### src/rtl/multicycle_ctrl_pkg.sv
// Shared definitions for the multicycle controller.
// Contents:
//   - opcode constants
//   - FSM state encoding
//   - PCSrc and ALUOp codes
//   - helpers that classify an opcode and decode its datapath fields
package multicycle_ctrl_pkg;

    localparam logic [5:0] OP_ADD  = 6'b000000;
    localparam logic [5:0] OP_ADDI = 6'b000001;
    localparam logic [5:0] OP_SUB  = 6'b000010;
    localparam logic [5:0] OP_ORI  = 6'b010000;
    localparam logic [5:0] OP_AND  = 6'b010001;
    localparam logic [5:0] OP_OR   = 6'b010010;
    localparam logic [5:0] OP_SLL  = 6'b011000;
    localparam logic [5:0] OP_SW   = 6'b100110;
    localparam logic [5:0] OP_LW   = 6'b100111;
    localparam logic [5:0] OP_BEQ  = 6'b110000;
    localparam logic [5:0] OP_J    = 6'b111000;
    localparam logic [5:0] OP_HALT = 6'b111111;

    localparam logic [1:0] PC_SEQ = 2'b00;
    localparam logic [1:0] PC_BR  = 2'b01;
    localparam logic [1:0] PC_JMP = 2'b10;

    localparam logic [2:0] ALU_ADD = 3'd0;
    localparam logic [2:0] ALU_SUB = 3'd1;
    localparam logic [2:0] ALU_OR  = 3'd2;
    localparam logic [2:0] ALU_AND = 3'd3;
    localparam logic [2:0] ALU_SLL = 3'd4;

    typedef enum logic [3:0] {
        S_IF     = 4'd0,
        S_ID     = 4'd1,
        S_EXE_AL = 4'd2,
        S_EXE_BR = 4'd3,
        S_EXE_LS = 4'd4,
        S_MEM    = 4'd5,
        S_WB_AL  = 4'd6,
        S_WB_LD  = 4'd7,
        S_HALT   = 4'd8
    } state_e;

    typedef enum logic [2:0] {
        CLS_AL,
        CLS_BR,
        CLS_LS,
        CLS_J,
        CLS_HALT,
        CLS_ILL
    } op_class_e;

    typedef struct packed {
        logic [2:0] alu_op;
        logic       alu_src_b;
        logic       ext_sel;
        logic       reg_out;
    } dec_t;

    function automatic op_class_e op_class(input logic [5:0] op);
        op_class_e c;
        case (op)
            OP_ADD, OP_ADDI, OP_SUB, OP_ORI,
            OP_AND, OP_OR, OP_SLL:           c = CLS_AL;
            OP_BEQ:                          c = CLS_BR;
            OP_LW, OP_SW:                    c = CLS_LS;
            OP_J:                            c = CLS_J;
            OP_HALT:                         c = CLS_HALT;
            default:                         c = CLS_ILL;
        endcase
        return c;
    endfunction

    // ext_sel=1 sign-extends the immediate; reg_out=1 writes rd, else rt.
    function automatic dec_t decode_op(input logic [5:0] op);
        dec_t d;
        d = '0;
        case (op)
            OP_ADD:  d = '{ALU_ADD, 1'b0, 1'b0, 1'b1};
            OP_ADDI: d = '{ALU_ADD, 1'b1, 1'b1, 1'b0};
            OP_SUB:  d = '{ALU_SUB, 1'b0, 1'b0, 1'b1};
            OP_ORI:  d = '{ALU_OR,  1'b1, 1'b0, 1'b0};
            OP_AND:  d = '{ALU_AND, 1'b0, 1'b0, 1'b1};
            OP_OR:   d = '{ALU_OR,  1'b0, 1'b0, 1'b1};
            OP_SLL:  d = '{ALU_SLL, 1'b0, 1'b0, 1'b1};
            OP_SW:   d = '{ALU_ADD, 1'b1, 1'b1, 1'b0};
            OP_LW:   d = '{ALU_ADD, 1'b1, 1'b1, 1'b0};
            OP_BEQ:  d = '{ALU_SUB, 1'b0, 1'b1, 1'b0};
            default: d = '0;
        endcase
        return d;
    endfunction

endpackage

### src/rtl/multicycle_ctrl_if.sv
// Bundle of controller <-> datapath/memory signals.
//   master: controller side (drives requests, controls, status, counters)
//   slave : datapath side (drives opcode, zero flag, memory ready)
interface multicycle_ctrl_if #(
    parameter int OP_W  = 6,
    parameter int CNT_W = 32
);
    logic [OP_W-1:0]  opCode;
    logic             zero;
    logic             imem_ready;
    logic             dmem_ready;
    logic             imem_req;
    logic             dmem_req;
    logic             IRWre;
    logic             PCWre;
    logic             RegWre;
    logic             ALUSrcB;
    logic             ExtSel;
    logic             RegOut;
    logic             DBDataSrc;
    logic             DataMemRW;
    logic [2:0]       ALUOp;
    logic [1:0]       PCSrc;
    logic [3:0]       state;
    logic             halted;
    logic             illegal_op;
    logic [CNT_W-1:0] cycle_cnt;
    logic [CNT_W-1:0] instr_cnt;

    modport master (
        input  opCode, zero, imem_ready, dmem_ready,
        output imem_req, dmem_req, IRWre, PCWre, RegWre, ALUSrcB, ExtSel,
               RegOut, DBDataSrc, DataMemRW, ALUOp, PCSrc, state, halted,
               illegal_op, cycle_cnt, instr_cnt
    );

    modport slave (
        output opCode, zero, imem_ready, dmem_ready,
        input  imem_req, dmem_req, IRWre, PCWre, RegWre, ALUSrcB, ExtSel,
               RegOut, DBDataSrc, DataMemRW, ALUOp, PCSrc, state, halted,
               illegal_op, cycle_cnt, instr_cnt
    );
endinterface

### src/rtl/multicycle_ctrl_sat_counter.sv
// Up-counter that sticks at all-ones instead of wrapping.
// Ports:
//   clk, reset : clock, async active-high reset (clears count)
//   inc        : increment enable
//   count      : current value
module sat_counter #(
    parameter int W = 32
) (
    input  logic         clk,
    input  logic         reset,
    input  logic         inc,
    output logic [W-1:0] count
);
    logic [W-1:0] count_q;
    logic [W-1:0] count_d;

    always_comb begin
        count_d = count_q;
        if (inc && (count_q != '1)) begin
            count_d = count_q + 1'b1;
        end
    end

    always_ff @(posedge clk or posedge reset) begin
        if (reset) begin
            count_q <= '0;
        end else begin
            count_q <= count_d;
        end
    end

    assign count = count_q;
endmodule

### src/rtl/multicycle_ctrl.sv
// Multicycle CPU control unit.
// Sequences IF/ID/EXE/MEM/WB, drives the datapath enables, handshakes with the
// instruction and data memories and keeps saturating cycle/instruction counters.
// Ports:
//   clk, reset : clock, async active-high reset
//   bus        : multicycle_ctrl_if master (opcode/flags/ready in; controls,
//                requests, state, status and counters out)
//
// state    | meaning
// ---------+--------------------------------------------------
// IF       | fetch: request imem, latch opcode on imem_ready
// ID       | decode; J and illegal opcodes retire here
// EXE_AL   | ALU operation
// EXE_BR   | branch compare, PC update from zero flag
// EXE_LS   | address calculation for LW/SW
// MEM      | data memory access, held until dmem_ready
// WB_AL    | ALU result write-back
// WB_LD    | load data write-back
// HALT     | stopped until reset
module multicycle_ctrl
    import multicycle_ctrl_pkg::*;
#(
    parameter int OP_W  = 6,
    parameter int CNT_W = 32
) (
    input  logic               clk,
    input  logic               reset,
    multicycle_ctrl_if.master  bus
);
    state_e          state_q, state_d;
    logic [OP_W-1:0] op_q, op_d;

    logic [5:0]  op6;
    op_class_e   cls;
    dec_t        dec;
    logic        is_sw;

    logic imem_req, dmem_req, ir_wre, pc_wre, reg_wre, db_src, mem_rw;
    logic illegal;
    logic [1:0] pc_src;
    logic dec_valid;

    logic [CNT_W-1:0] cycle_cnt, instr_cnt;

    assign op6   = op_q[5:0];
    assign cls   = op_class(op6);
    assign dec   = decode_op(op6);
    assign is_sw = (op6 == OP_SW);

    always_comb begin
        state_d  = state_q;
        op_d     = op_q;
        imem_req = 1'b0;
        dmem_req = 1'b0;
        ir_wre   = 1'b0;
        pc_wre   = 1'b0;
        reg_wre  = 1'b0;
        db_src   = 1'b0;
        mem_rw   = 1'b0;
        illegal  = 1'b0;
        pc_src   = PC_SEQ;
        case (state_q)
            S_IF: begin
                imem_req = 1'b1;
                if (bus.imem_ready) begin
                    ir_wre  = 1'b1;
                    op_d    = bus.opCode;
                    state_d = S_ID;
                end
            end
            S_ID: begin
                case (cls)
                    CLS_AL:   state_d = S_EXE_AL;
                    CLS_BR:   state_d = S_EXE_BR;
                    CLS_LS:   state_d = S_EXE_LS;
                    CLS_HALT: state_d = S_HALT;
                    CLS_J: begin
                        pc_wre  = 1'b1;
                        pc_src  = PC_JMP;
                        state_d = S_IF;
                    end
                    default: begin
                        // undefined opcode retires as a NOP
                        illegal = 1'b1;
                        pc_wre  = 1'b1;
                        state_d = S_IF;
                    end
                endcase
            end
            S_EXE_AL: state_d = S_WB_AL;
            S_WB_AL: begin
                reg_wre = 1'b1;
                pc_wre  = 1'b1;
                state_d = S_IF;
            end
            S_EXE_BR: begin
                pc_wre  = 1'b1;
                pc_src  = bus.zero ? PC_BR : PC_SEQ;
                state_d = S_IF;
            end
            S_EXE_LS: state_d = S_MEM;
            S_MEM: begin
                dmem_req = 1'b1;
                mem_rw   = is_sw;
                if (bus.dmem_ready) begin
                    if (is_sw) begin
                        pc_wre  = 1'b1;
                        state_d = S_IF;
                    end else begin
                        state_d = S_WB_LD;
                    end
                end
            end
            S_WB_LD: begin
                reg_wre = 1'b1;
                db_src  = 1'b1;
                pc_wre  = 1'b1;
                state_d = S_IF;
            end
            S_HALT:  state_d = S_HALT;
            default: state_d = S_IF;
        endcase
    end

    always_ff @(posedge clk or posedge reset) begin
        if (reset) begin
            state_q <= S_IF;
            op_q    <= '0;
        end else begin
            state_q <= state_d;
            op_q    <= op_d;
        end
    end

    assign dec_valid = (state_q != S_IF) && (state_q != S_HALT);

    // State is IF during reset, so everything is qualified with ~reset to
    // keep requests and enables quiet until reset is released.
    assign bus.imem_req   = imem_req & ~reset;
    assign bus.dmem_req   = dmem_req & ~reset;
    assign bus.IRWre      = ir_wre   & ~reset;
    assign bus.PCWre      = pc_wre   & ~reset;
    assign bus.RegWre     = reg_wre  & ~reset;
    assign bus.DBDataSrc  = db_src   & ~reset;
    assign bus.DataMemRW  = mem_rw   & ~reset;
    assign bus.PCSrc      = reset ? PC_SEQ : pc_src;
    assign bus.illegal_op = illegal  & ~reset;
    assign bus.halted     = (state_q == S_HALT) & ~reset;
    assign bus.state      = state_q;

    assign bus.ALUOp   = dec_valid ? dec.alu_op    : 3'd0;
    assign bus.ALUSrcB = dec_valid & dec.alu_src_b;
    assign bus.ExtSel  = dec_valid & dec.ext_sel;
    assign bus.RegOut  = dec_valid & dec.reg_out;

    sat_counter #(.W(CNT_W)) u_cycle_cnt (
        .clk   (clk),
        .reset (reset),
        .inc   (state_q != S_HALT),
        .count (cycle_cnt)
    );

    sat_counter #(.W(CNT_W)) u_instr_cnt (
        .clk   (clk),
        .reset (reset),
        .inc   (pc_wre),
        .count (instr_cnt)
    );

    assign bus.cycle_cnt = cycle_cnt;
    assign bus.instr_cnt = instr_cnt;
endmodule

### src/flat_wrapper.sv
// flat-port wrapper written by rule: the top's interface ports become plain ports
module multicycle_ctrl_flat import multicycle_ctrl_pkg::*;
#(
    parameter int OP_W  = 6,
    parameter int CNT_W = 32
)
  (clk, reset, bus_opCode, bus_zero, bus_imem_ready, bus_dmem_ready, bus_imem_req, bus_dmem_req, bus_IRWre, bus_PCWre, bus_RegWre, bus_ALUSrcB, bus_ExtSel, bus_RegOut, bus_DBDataSrc, bus_DataMemRW, bus_ALUOp, bus_PCSrc, bus_state, bus_halted, bus_illegal_op, bus_cycle_cnt, bus_instr_cnt);
  multicycle_ctrl_if #(.OP_W(OP_W), .CNT_W(CNT_W)) bus_i ();
  input  logic clk;
  input  logic reset;
  input wire logic [$bits(bus_i.opCode)-1:0] bus_opCode;
  input wire logic [$bits(bus_i.zero)-1:0] bus_zero;
  input wire logic [$bits(bus_i.imem_ready)-1:0] bus_imem_ready;
  input wire logic [$bits(bus_i.dmem_ready)-1:0] bus_dmem_ready;
  output wire logic [$bits(bus_i.imem_req)-1:0] bus_imem_req;
  output wire logic [$bits(bus_i.dmem_req)-1:0] bus_dmem_req;
  output wire logic [$bits(bus_i.IRWre)-1:0] bus_IRWre;
  output wire logic [$bits(bus_i.PCWre)-1:0] bus_PCWre;
  output wire logic [$bits(bus_i.RegWre)-1:0] bus_RegWre;
  output wire logic [$bits(bus_i.ALUSrcB)-1:0] bus_ALUSrcB;
  output wire logic [$bits(bus_i.ExtSel)-1:0] bus_ExtSel;
  output wire logic [$bits(bus_i.RegOut)-1:0] bus_RegOut;
  output wire logic [$bits(bus_i.DBDataSrc)-1:0] bus_DBDataSrc;
  output wire logic [$bits(bus_i.DataMemRW)-1:0] bus_DataMemRW;
  output wire logic [$bits(bus_i.ALUOp)-1:0] bus_ALUOp;
  output wire logic [$bits(bus_i.PCSrc)-1:0] bus_PCSrc;
  output wire logic [$bits(bus_i.state)-1:0] bus_state;
  output wire logic [$bits(bus_i.halted)-1:0] bus_halted;
  output wire logic [$bits(bus_i.illegal_op)-1:0] bus_illegal_op;
  output wire logic [$bits(bus_i.cycle_cnt)-1:0] bus_cycle_cnt;
  output wire logic [$bits(bus_i.instr_cnt)-1:0] bus_instr_cnt;
  assign bus_i.opCode = bus_opCode;
  assign bus_i.zero = bus_zero;
  assign bus_i.imem_ready = bus_imem_ready;
  assign bus_i.dmem_ready = bus_dmem_ready;
  assign bus_imem_req = bus_i.imem_req;
  assign bus_dmem_req = bus_i.dmem_req;
  assign bus_IRWre = bus_i.IRWre;
  assign bus_PCWre = bus_i.PCWre;
  assign bus_RegWre = bus_i.RegWre;
  assign bus_ALUSrcB = bus_i.ALUSrcB;
  assign bus_ExtSel = bus_i.ExtSel;
  assign bus_RegOut = bus_i.RegOut;
  assign bus_DBDataSrc = bus_i.DBDataSrc;
  assign bus_DataMemRW = bus_i.DataMemRW;
  assign bus_ALUOp = bus_i.ALUOp;
  assign bus_PCSrc = bus_i.PCSrc;
  assign bus_state = bus_i.state;
  assign bus_halted = bus_i.halted;
  assign bus_illegal_op = bus_i.illegal_op;
  assign bus_cycle_cnt = bus_i.cycle_cnt;
  assign bus_instr_cnt = bus_i.instr_cnt;
  multicycle_ctrl #(.OP_W(OP_W), .CNT_W(CNT_W)) u_core (.clk(clk), .reset(reset), .bus(bus_i));
endmodule
### config.mk
export PLATFORM = ihp-sg13g2
export DESIGN_NAME = multicycle_ctrl_flat
export DESIGN_NICKNAME = d
export VERILOG_FILES = /design/src/rtl/multicycle_ctrl_pkg.sv /design/src/rtl/multicycle_ctrl_if.sv /design/src/rtl/multicycle_ctrl_sat_counter.sv /design/src/rtl/multicycle_ctrl.sv /design/src/flat_wrapper.sv
export SDC_FILE = /design/constraint.sdc
export NUM_CORES = 1
export LEC_CHECK = 0
export BUFFER_PORTS_ARGS = -buffer_cell sg13g2_buf_2
export CORE_MARGIN = 17
export CORE_UTILIZATION = 50
export CTS_CLUSTER_DIAMETER = 30
export DETAILED_ROUTE_END_ITERATION = 10
export PLACE_DENSITY_LB_ADDON = 0.3
export SYNTH_ARGS = -nofsm -noshare
export SYNTH_HDL_FRONTEND = slang
export SYNTH_SLANG_ARGS = --single-unit
### constraint.sdc
create_clock -name clk -period 3.16 [get_ports clk]
set_input_delay 0.474 -clock clk [delete_from_list [all_inputs] [get_ports clk]]
set_output_delay 0.474 -clock clk [all_outputs]
set_load 0.05 [all_outputs]
==> flow_metrics.tcl, run 1 <==
set metrics [dict create \
    syn_area_mm2 0.00730 \
    nWellTaps 0 \
    cp_max_fo 8 \
    firstDrtPassIters 4 \
    crit_type "register to output pin" \
    cap_violations 0 \
    worst_pin_slew_ps 448 \
    total_power_uw 3040 \
    violations "fanout limit" \
    fin_ws_ps 942 \
    die_h_um 155 \
    drv_fanout 1 \
    timing.final.max_slew_violations 0 \
    cts.sinks 74 \
    nets 538 \
    fmax_ghz 0.451 \
    grtUsagemetal2_pct 18.7 \
    grt_max_degree 17 \
    p_per_area_mw_per_mm2 359 \
    numCtsBuffers 17 \
    synth_cells 412 \
    ys_seq_area_share_pct 49.6 \
    wl_per_cell_um 24.5 \
    ir_drop_mv 5.56 \
    cts_setup_buffers 0 \
    drtAntennaViolNets 0 \
    grtUsageTotal_pct 7.63 \
    cp-startpoint "u_core.op6[1]" \
    antennaDiodeCount 0 \
    die-area_mm2 0.0240 \
    grt_pass1_vias 3341 \
    cts_tree "built" \
    antenna_found_initial 0 \
    routabilityCongestion 0.497 \
    clkTransAtPathRegs_ps 30 \
    worstHoldStart "u_core.u_cycle_cnt.count[24]" \
    root_buffer "buf_4" \
    drtIter0Drc 145 \
    coreArea_mm2 0.0141 \
    ios 96 \
    grt-busiest-layer "Metal2" \
    die_w_um 155 \
    startpoint_type "register" \
    fin_crit_ps 2220 \
    dp_hpwl_um 10100 \
    initial_core_util_pct 51.7 \
    critical_path_arrival_ps 1740 \
    setup-violations-final 0 \
    reg2reg_slack_ps 1110 \
    max-clock-path-buffers 2 \
    drt-vias-per-instance 5.94 \
    layout-drive-gt1-share_pct 24.7 \
    fin_setup_tns_ps 0 \
    drc 0 \
    period_share_pct 70.2 \
    synth.avg_cell_area_um2 17.7 \
    synth.distinct_cells 34 \
    grt-ovfl-total 0 \
    relSlewSlack_pct 82.1 \
    hold_slack_ps 288 \
    rr_startpoint "u_core.op6[1]" \
    rsz0062_at_grt "false" \
    endpoint_kind "output pin" \
    status "complete, but fails checks" \
    finalHoldViolCount 0 \
    cts_resized 0 \
    post-place-ws_ps 1170 \
    hp-class "register to register" \
    grt_pass1_wl_um 21300 \
    skew_ps 7.64 \
    ys_ff_latch 74 \
    portBuffers 95 \
    total_leakage_power_uw 0.402 \
    ctsHoldBuffers 0 \
    areaGrowthSynthToFinish_pct 16.0 \
    row_count 31 \
    routed_wirelength_um 13000 \
    vias 3155 \
    synth_flop_cell "dfrbpq_1" \
    syn_nets 423 \
    critPathRequiredTime_ps 2690 \
    grtUsagemetal3_pct 12.4 \
    insertion_delay_ps 330 \
    htree_num_levels 4 \
    use_metal4_pct 0.0190 \
    yosysWarnings 1 \
]
[per-layer routing]
metal	wire length, µm	up-vias
Metal4	188	0
Metal5	0	-
Metal2	6990	1406
Metal1	-	1711
Metal3	5820	38
[metrics by stage]
step,utilization [%],instance area [µm²],cells
2_1_floorplan,-,7300,412
3_3_place_gp,57.0,8050,508
3_5_place_dp,57.0,8050,508
4_1_cts,60.0,8470,531
5_1_grt,60.0,8470,531
6_report,60.0,8470,531
[layout make-up]
type                       instances  area (µm²)
inverter                          24         132
sequential                        74        3630
timing repair buffer             123        1070
clock inverter                     6        32.7
multi-input combinational        287        3230
clock buffer                      17         392
fill                             728        5640
[flip-flops by register name (all words and copies together), names as in the netlist]
signal                    count
u_core.u_instr_cnt.count     32
u_core.op6                    6
u_core.u_cycle_cnt.count     32
u_core.bus.state              4
[cells by family after synthesis]
group	after synthesis	synth area share (%)
buffers and inverters	51	6.19
xor gates and xnor gates	53	10.5
and+or+nand+nor	191	26.7
muxes	11	2.73
AOI/OAI and AO/OA	32	4.17
DFF	74	49.6
[power by group]
part           switching, µW  internal [µW]
logic                    569            287
clock network            243            387
registers                105           1450
total                    917           2120
[synthesized netlist by cell type (all sizes together) (4+ instances only)]
library cell,number,area share (%)
buf,27,4.4
and4,11,2.2
nand2b,5,0.62
xor2,24,4.8
nand2,29,2.9
and2,11,1.4
nand3,31,3.9
nor2b,5,0.67
o21ai,10,1.2
nor3,28,3.7
dfrbpq,74,50
nand4,14,2.1
xnor2,29,5.8
nor4,20,4.9
mux2,11,2.7
inv,24,1.8
a21oi,17,2.1
nor2,25,2.5
and3,4,0.70
[final timing paths]
path	endpoint	depth (start not counted)
worst max-delay path	bus_PCWre	6
worst min-delay path	u_core.u_cycle_cnt.count[24]	1
worst max register to register	u_core.u_instr_cnt.count[3]	9
worst min register to register	u_core.u_cycle_cnt.count[24]	1
max in group asynchronous	u_core.u_instr_cnt.count[10]	6
min in group asynchronous	u_core.u_cycle_cnt.count[6]	3
[worst max-delay path, cell delays in order, from the launching register on]
cell and delay, ps:
dfrbpq_1 250, nand3_1 230, nor4_2 260, a21o_1 170
a22oi_1 200, nor2_1 120, buf_2 180
[placed cells by master (no fill, tap or decap), types with 2 or more instances in the layout]
master    instances
a21o_1            3
a21oi_1          17
a22oi_1           2
and2_1           11
and3_1            3
and4_1           11
buf_1            28
buf_2            95
buf_8            16
dfrbpq_1         74
inv_1            29
mux2_1           11
nand2_1          29
nand2b_1          5
nand3_1          31
nand3b_1          2
nand4_1          14
nor2_1           24
nor2b_1           4
nor3_1           26
nor3_2            2
nor4_1            7
nor4_2           13
o21ai_1          10
or2_1             3
or3_1             3
xnor2_1          29
xor2_1           24
No activity file was read; power rests on OpenSTA's default activity.
==> inputs of run 2 (changes only) <==
Clock period 3.16 ns to 2.31 ns, I/O delays scaled along.
==> run 2 against run 1 <==
Compared with the run above: the run still ends with fanout limit unresolved; clock skew grew 4.1 ps; register-to-register slack worse by 710 ps; clock power rose by 37%; sequential cell count did not move; critical endpoint unchanged; largest power group unchanged.
==> flow_metrics.tcl, run 2 (same netlist as run 1, synthesis figures left out) <==
set metrics [dict create \
    timing.final.max_slew_violations 0 \
    netSwitchingPower_uw 1270 \
    path_buf_inv 1 \
    die_w_um 155 \
    wl_metal4_um 268 \
    violations "fanout limit" \
    grt_pass1_wl_um 21500 \
    register_area_mm2 0.00363 \
    worstHoldEndpoint "u_core.op6[5]" \
    dp_hpwl_um 10300 \
    fin_setup_tns_ps 0 \
    ios 96 \
    clkTransAtPathRegs_ps 30 \
    switching_share_pct 30.4 \
    cp_cell_sequence "nand3_1, nor4_2, a21o_1, a22oi_1, nor2_1, buf_2" \
    clkPwrFrac_pct 20.7 \
    nets 542 \
    antenna_found_initial 0 \
    cpPeakStageDelay_ps 250 \
    grtUsageTotal_pct 7.69 \
    seq_power_share_pct 51.0 \
    crit_family "simple AND/OR/NAND/NOR gates" \
    worstHoldStart "bus_opCode[5]" \
    worst_pin_slew_ps 384 \
    initial_core_util_pct 51.7 \
    slowest_stage "dfrbpq_1" \
    htree_num_levels 4 \
    wl_per_cell_um 24.6 \
    period_share_pct 89.3 \
    drt-metal2-wl_um 7350 \
    cts_tree "built" \
    endpoint_kind "output pin" \
    route.metal3.wl_um 5530 \
    hp-class "input pin to register" \
    total_leakage_power_uw 0.396 \
    drt-vias-per-instance 6.07 \
    topRoutingLayerUsed "Metal4" \
    reg2reg_depth 8 \
    grt-ovfl-total 0 \
    ir_drop_mv 9.21 \
    numCtsBuffers 17 \
    drv_fanout 1 \
    die-area_mm2 0.0240 \
    cts_setup_buffers 0 \
    drc 0 \
    post-place-ws_ps 424 \
    reg2reg_slack_ps 400 \
    die_h_um 155 \
    layout-drive-gt1-share_pct 24.7 \
    nFillCells 753 \
    status "complete, but fails checks" \
    insertion_delay_ps 330 \
    fmax_ghz 0.485 \
    rr_startpoint "u_core.op6[1]" \
    routed_wirelength_um 13100 \
    final_cell_mix "buf_2 (95), dfrbpq_1 (74), buf_1 (32)" \
    pwr-share-comb_pct 28.3 \
    fin_ws_ps 246 \
    antennaDiodeCount 0 \
    cts.sinks 74 \
    max-clock-path-buffers 2 \
    critical_path_arrival_ps 1720 \
    p_per_area_mw_per_mm2 490 \
    setup-violations-final 0 \
    routabilityCongestion 0.503 \
    p_int_uw 2900 \
    crit_type "register to output pin" \
    critPathRequiredTime_ps 1960 \
    relSlewSlack_pct 84.7 \
    grt_pass1_vias 3374 \
    areaGrowthSynthToFinish_pct 16.4 \
    row_count 31 \
    ctsHoldBuffers 0 \
    drtIter0Drc 182 \
    vias 3248 \
    finalHoldViolCount 0 \
    coreArea_mm2 0.0141 \
    min_delay_path_depth 2 \
    multi_input_area_mm2 0.00323 \
    cp_max_fo 8 \
    skew_ps 11.7 \
    final_common_cell "buf_2" \
    root_buffer "buf_4" \
    fin_crit_ps 2060 \
    grt_max_degree 17 \
    startpoint_type "register" \
    cts_resized 0 \
    rsz0062_at_grt "false" \
    r2r_end "u_core.u_instr_cnt.count[8]" \
    portBuffers 95 \
    nWellTaps 0 \
    drtAntennaViolNets 0 \
    firstDrtPassIters 4 \
    cap_violations 0 \
]
-- run 2: cell types whose count changed in the layout (fill, tap and decap cells not counted) --
| cell | before | now |
|---|---|---|
| inv_2 | 1 | 2 |
| buf_1 | 28 | 32 |
| inv_1 | 29 | 28 |
-- run 2: layout make-up --
cell class	count	share of cell area, %
clock inverter	6	0.384
clock buffer	17	4.61
timing repair buffer	127	12.9
multi-input combinational	287	37.9
inverter	24	1.58
sequential	74	42.6
-- run 2: worst max-delay path by stage --
stage | from | end | cells past startpoint | slack, ps
CTS | u_core.op6[1] | bus_PCWre | 6 | 230
finish | u_core.op6[1] | bus_PCWre | 6 | 250
global placement | u_core.op6[1] | u_core.u_instr_cnt.count[6] | 8 | 530
global route | u_core.op6[1] | bus_PCWre | 6 | 100
floorplan | u_core.bus.state[1] | bus_DataMemRW | 5 | 450
detailed placement | u_core.op6[1] | u_core.u_instr_cnt.count[6] | 8 | 420
-- run 2: routing by layer --
metal	vias up	track usage (%)
Metal3	62	11.5
Metal5	-	0
Metal4	0	0.133
Metal1	1719	-
Metal2	1467	20.1
-- run 2: power groups by stage --
stage | clock (µW) | sequential (µW) | combinational, µW
after floorplan | 0 | 2310 | 832
after global placement | 0 | 2130 | 1150
after detailed placement | 0 | 2150 | 1180
after CTS | 881 | 2130 | 1180
after global routing | 937 | 2150 | 1280
final | 864 | 2130 | 1180
-- run 2: metrics by stage --
step	hold WS (ps)	instances	cell area (µm²)	power, µW	util, %
2_1_floorplan	373	412	7300	3140	-
3_3_place_gp	278	512	8080	3290	57.2
3_5_place_dp	279	512	8080	3320	57.2
4_1_cts	197	535	8500	4190	60.2
5_1_grt	199	535	8500	4370	60.2
6_report	212	535	8500	4170	60.2
==> inputs of run 3 (changes only) <==
--- a/config.mk
+++ b/config.mk
@@ -9,5 +9,4 @@
 export CORE_MARGIN = 17
 export CORE_UTILIZATION = 50
-export CTS_CLUSTER_DIAMETER = 30
 export DETAILED_ROUTE_END_ITERATION = 10
 export PLACE_DENSITY_LB_ADDON = 0.3
==> constraint.sdc (replaced) <==
create_clock -name clk -period 2.31 [get_ports clk]
set_input_delay 0.231 -clock clk [delete_from_list [all_inputs] [get_ports clk]]
set_output_delay 0.231 -clock clk [all_outputs]
set_load 0.05 [all_outputs]
==> run 3 against run 2 <==
Compared with the run above: setup slack improved by 32 ps; routed wire length increased by 2.9%; sequential share of layout area about the same; hold slack got worse by 120 ps; the flow still finishes with violations (fanout limit); critical endpoint unchanged; largest power group unchanged; die area unchanged; register-to-register slack improved by 40 ps; clock skew decreased by 5.9 ps; count of clock-buffer cells in the layout unchanged.
==> flow_metrics.tcl, run 3 (same netlist as run 1, synthesis figures left out) <==
set metrics [dict create \
    status "complete, but fails checks" \
    violations "fanout limit" \
    critical_path_arrival_ps 1800 \
    grt-busiest-layer "Metal2" \
    firstDrtPassIters 4 \
    critPathRequiredTime_ps 2080 \
    fin_ws_ps 279 \
    max-clock-path-buffers 2 \
    setup-violations-final 0 \
    rsz0062_at_grt "false" \
    antenna_found_initial 0 \
    grt_pass1_wl_um 21800 \
    row_count 31 \
    switching_share_pct 30.4 \
    dp_hpwl_um 10500 \
    p_int_uw 2910 \
    pwr-share-comb_pct 28.4 \
    wl_per_cell_um 25.3 \
    total_power_uw 4180 \
    p_per_area_mw_per_mm2 492 \
    antennaDiodeCount 0 \
    grtUsagemetal3_pct 12.3 \
    cp_cell_sequence "nand3_1, nor4_2, a21o_1, a22oi_1, nor2_1, buf_2" \
    grtUsagemetal2_pct 19.7 \
    stdcell_count 534 \
    use_metal4_pct 0 \
    fin_setup_tns_ps 0 \
    cap_violations 0 \
    final_cell_mix "buf_2 (97), dfrbpq_1 (74), nand3_1 (31)" \
    drtIter0Drc 180 \
    die-area_mm2 0.0240 \
    cp_max_fo 8 \
    slowest_stage "dfrbpq_1" \
    fmax_ghz 0.492 \
    clkTransAtPathRegs_ps 30 \
    drc 0 \
    grt-ovfl-total 0 \
    hp-class "input pin to register" \
    drv_fanout 1 \
    die_h_um 155 \
    total_leakage_power_uw 0.398 \
    startpoint_type "register" \
    grt_pass1_vias 3357 \
    grtUsageTotal_pct 7.79 \
    routed_wirelength_um 13500 \
    finalHoldViolCount 0 \
    final_common_cell "buf_2" \
    ir_drop_mv 8.83 \
    root_buffer "buf_4" \
    crit_type "register to output pin" \
    cts_tree "built" \
    timing.final.max_slew_violations 0 \
    netSwitchingPower_uw 1270 \
    worst_pin_slew_ps 413 \
    nets 541 \
    fin_crit_ps 2030 \
    seq_power_share_pct 50.8 \
    ctsHoldBuffers 0 \
    cts.sinks 74 \
    portBuffers 95 \
    post-place-ws_ps 510 \
    period_share_pct 87.9 \
    numCtsBuffers 17 \
    coreArea_mm2 0.0141 \
    skew_ps 5.80 \
    initial_core_util_pct 51.7 \
    clkPwrFrac_pct 20.8 \
    reg2reg_slack_ps 440 \
    vias 3292 \
    fin_util_pct 60.2 \
    die_w_um 155 \
    drtAntennaViolNets 0 \
    cts_setup_buffers 0 \
    cts_resized 0 \
    insertion_delay_ps 330 \
    ios 96 \
    grt_max_degree 17 \
    layout-drive-gt1-share_pct 24.9 \
    cpPeakStageDelay_ps 260 \
    endpoint_kind "output pin" \
    dp.cells 511 \
    nWellTaps 0 \
    areaGrowthSynthToFinish_pct 16.4 \
    htree_num_levels 4 \
    relSlewSlack_pct 83.5 \
    drt-vias-per-instance 6.16 \
    routabilityCongestion 0.492 \
]
-- run 3: changes by cell type in the layout (fill, tap and decap cells not counted), sizes merged --
cell and delta:
buf -1
-- run 3: layer usage --
layer   up-vias  routed length [µm]
Metal5        -                   0
Metal4        0                 301
Metal3       76                5880
Metal2     1500                7350
Metal1     1716                   -
-- run 3: worst max-delay path, delay by kind of cell, from the launching register on --
family | cells | cell delay [ps]
simple gates | 3 | 620
flops | 1 | 260
buf+inv | 1 | 180
compound gates | 2 | 410
-- run 3: layout make-up --
class | instances | area, µm²
Fill cell | 752 | 5620
Sequential cell | 74 | 3630
Multi-Input combinational cell | 287 | 3230
Timing Repair Buffer | 126 | 1090
Clock buffer | 17 | 392
Inverter | 24 | 132
Clock inverter | 6 | 32.7
-- run 3: final timing paths --
path                                              startpoint                            to  cells after the start
worst max-delay path                           u_core.op6[1]                     bus_PCWre                      6
max in group asynchronous                              reset  u_core.u_instr_cnt.count[15]                      5
min in group asynchronous                              reset   u_core.u_cycle_cnt.count[7]                      2
worst min register to register  u_core.u_cycle_cnt.count[20]  u_core.u_cycle_cnt.count[20]                      1
worst min-delay path                           bus_opCode[4]                 u_core.op6[4]                      2
worst max register to register                 u_core.op6[1]  u_core.u_instr_cnt.count[17]                      8
-- run 3: power by group through the flow --
stage / Sequential (µW) / Combinational [µW] / Clock [µW]
after floorplan: 2310 / 832 / 0
after global placement: 2130 / 1160 / 0
after detailed placement: 2140 / 1190 / 0
after CTS: 2120 / 1190 / 891
after global routing: 2150 / 1280 / 951
final: 2120 / 1190 / 870
-- run 3: metrics by stage --
step                hold WS, ps  cell area, µm²
finish                     93.4            8500
detailed placement          283            8070
CTS                        82.9            8500
global route               69.8            8500
floorplan                   362            7300
global placement            280            8070
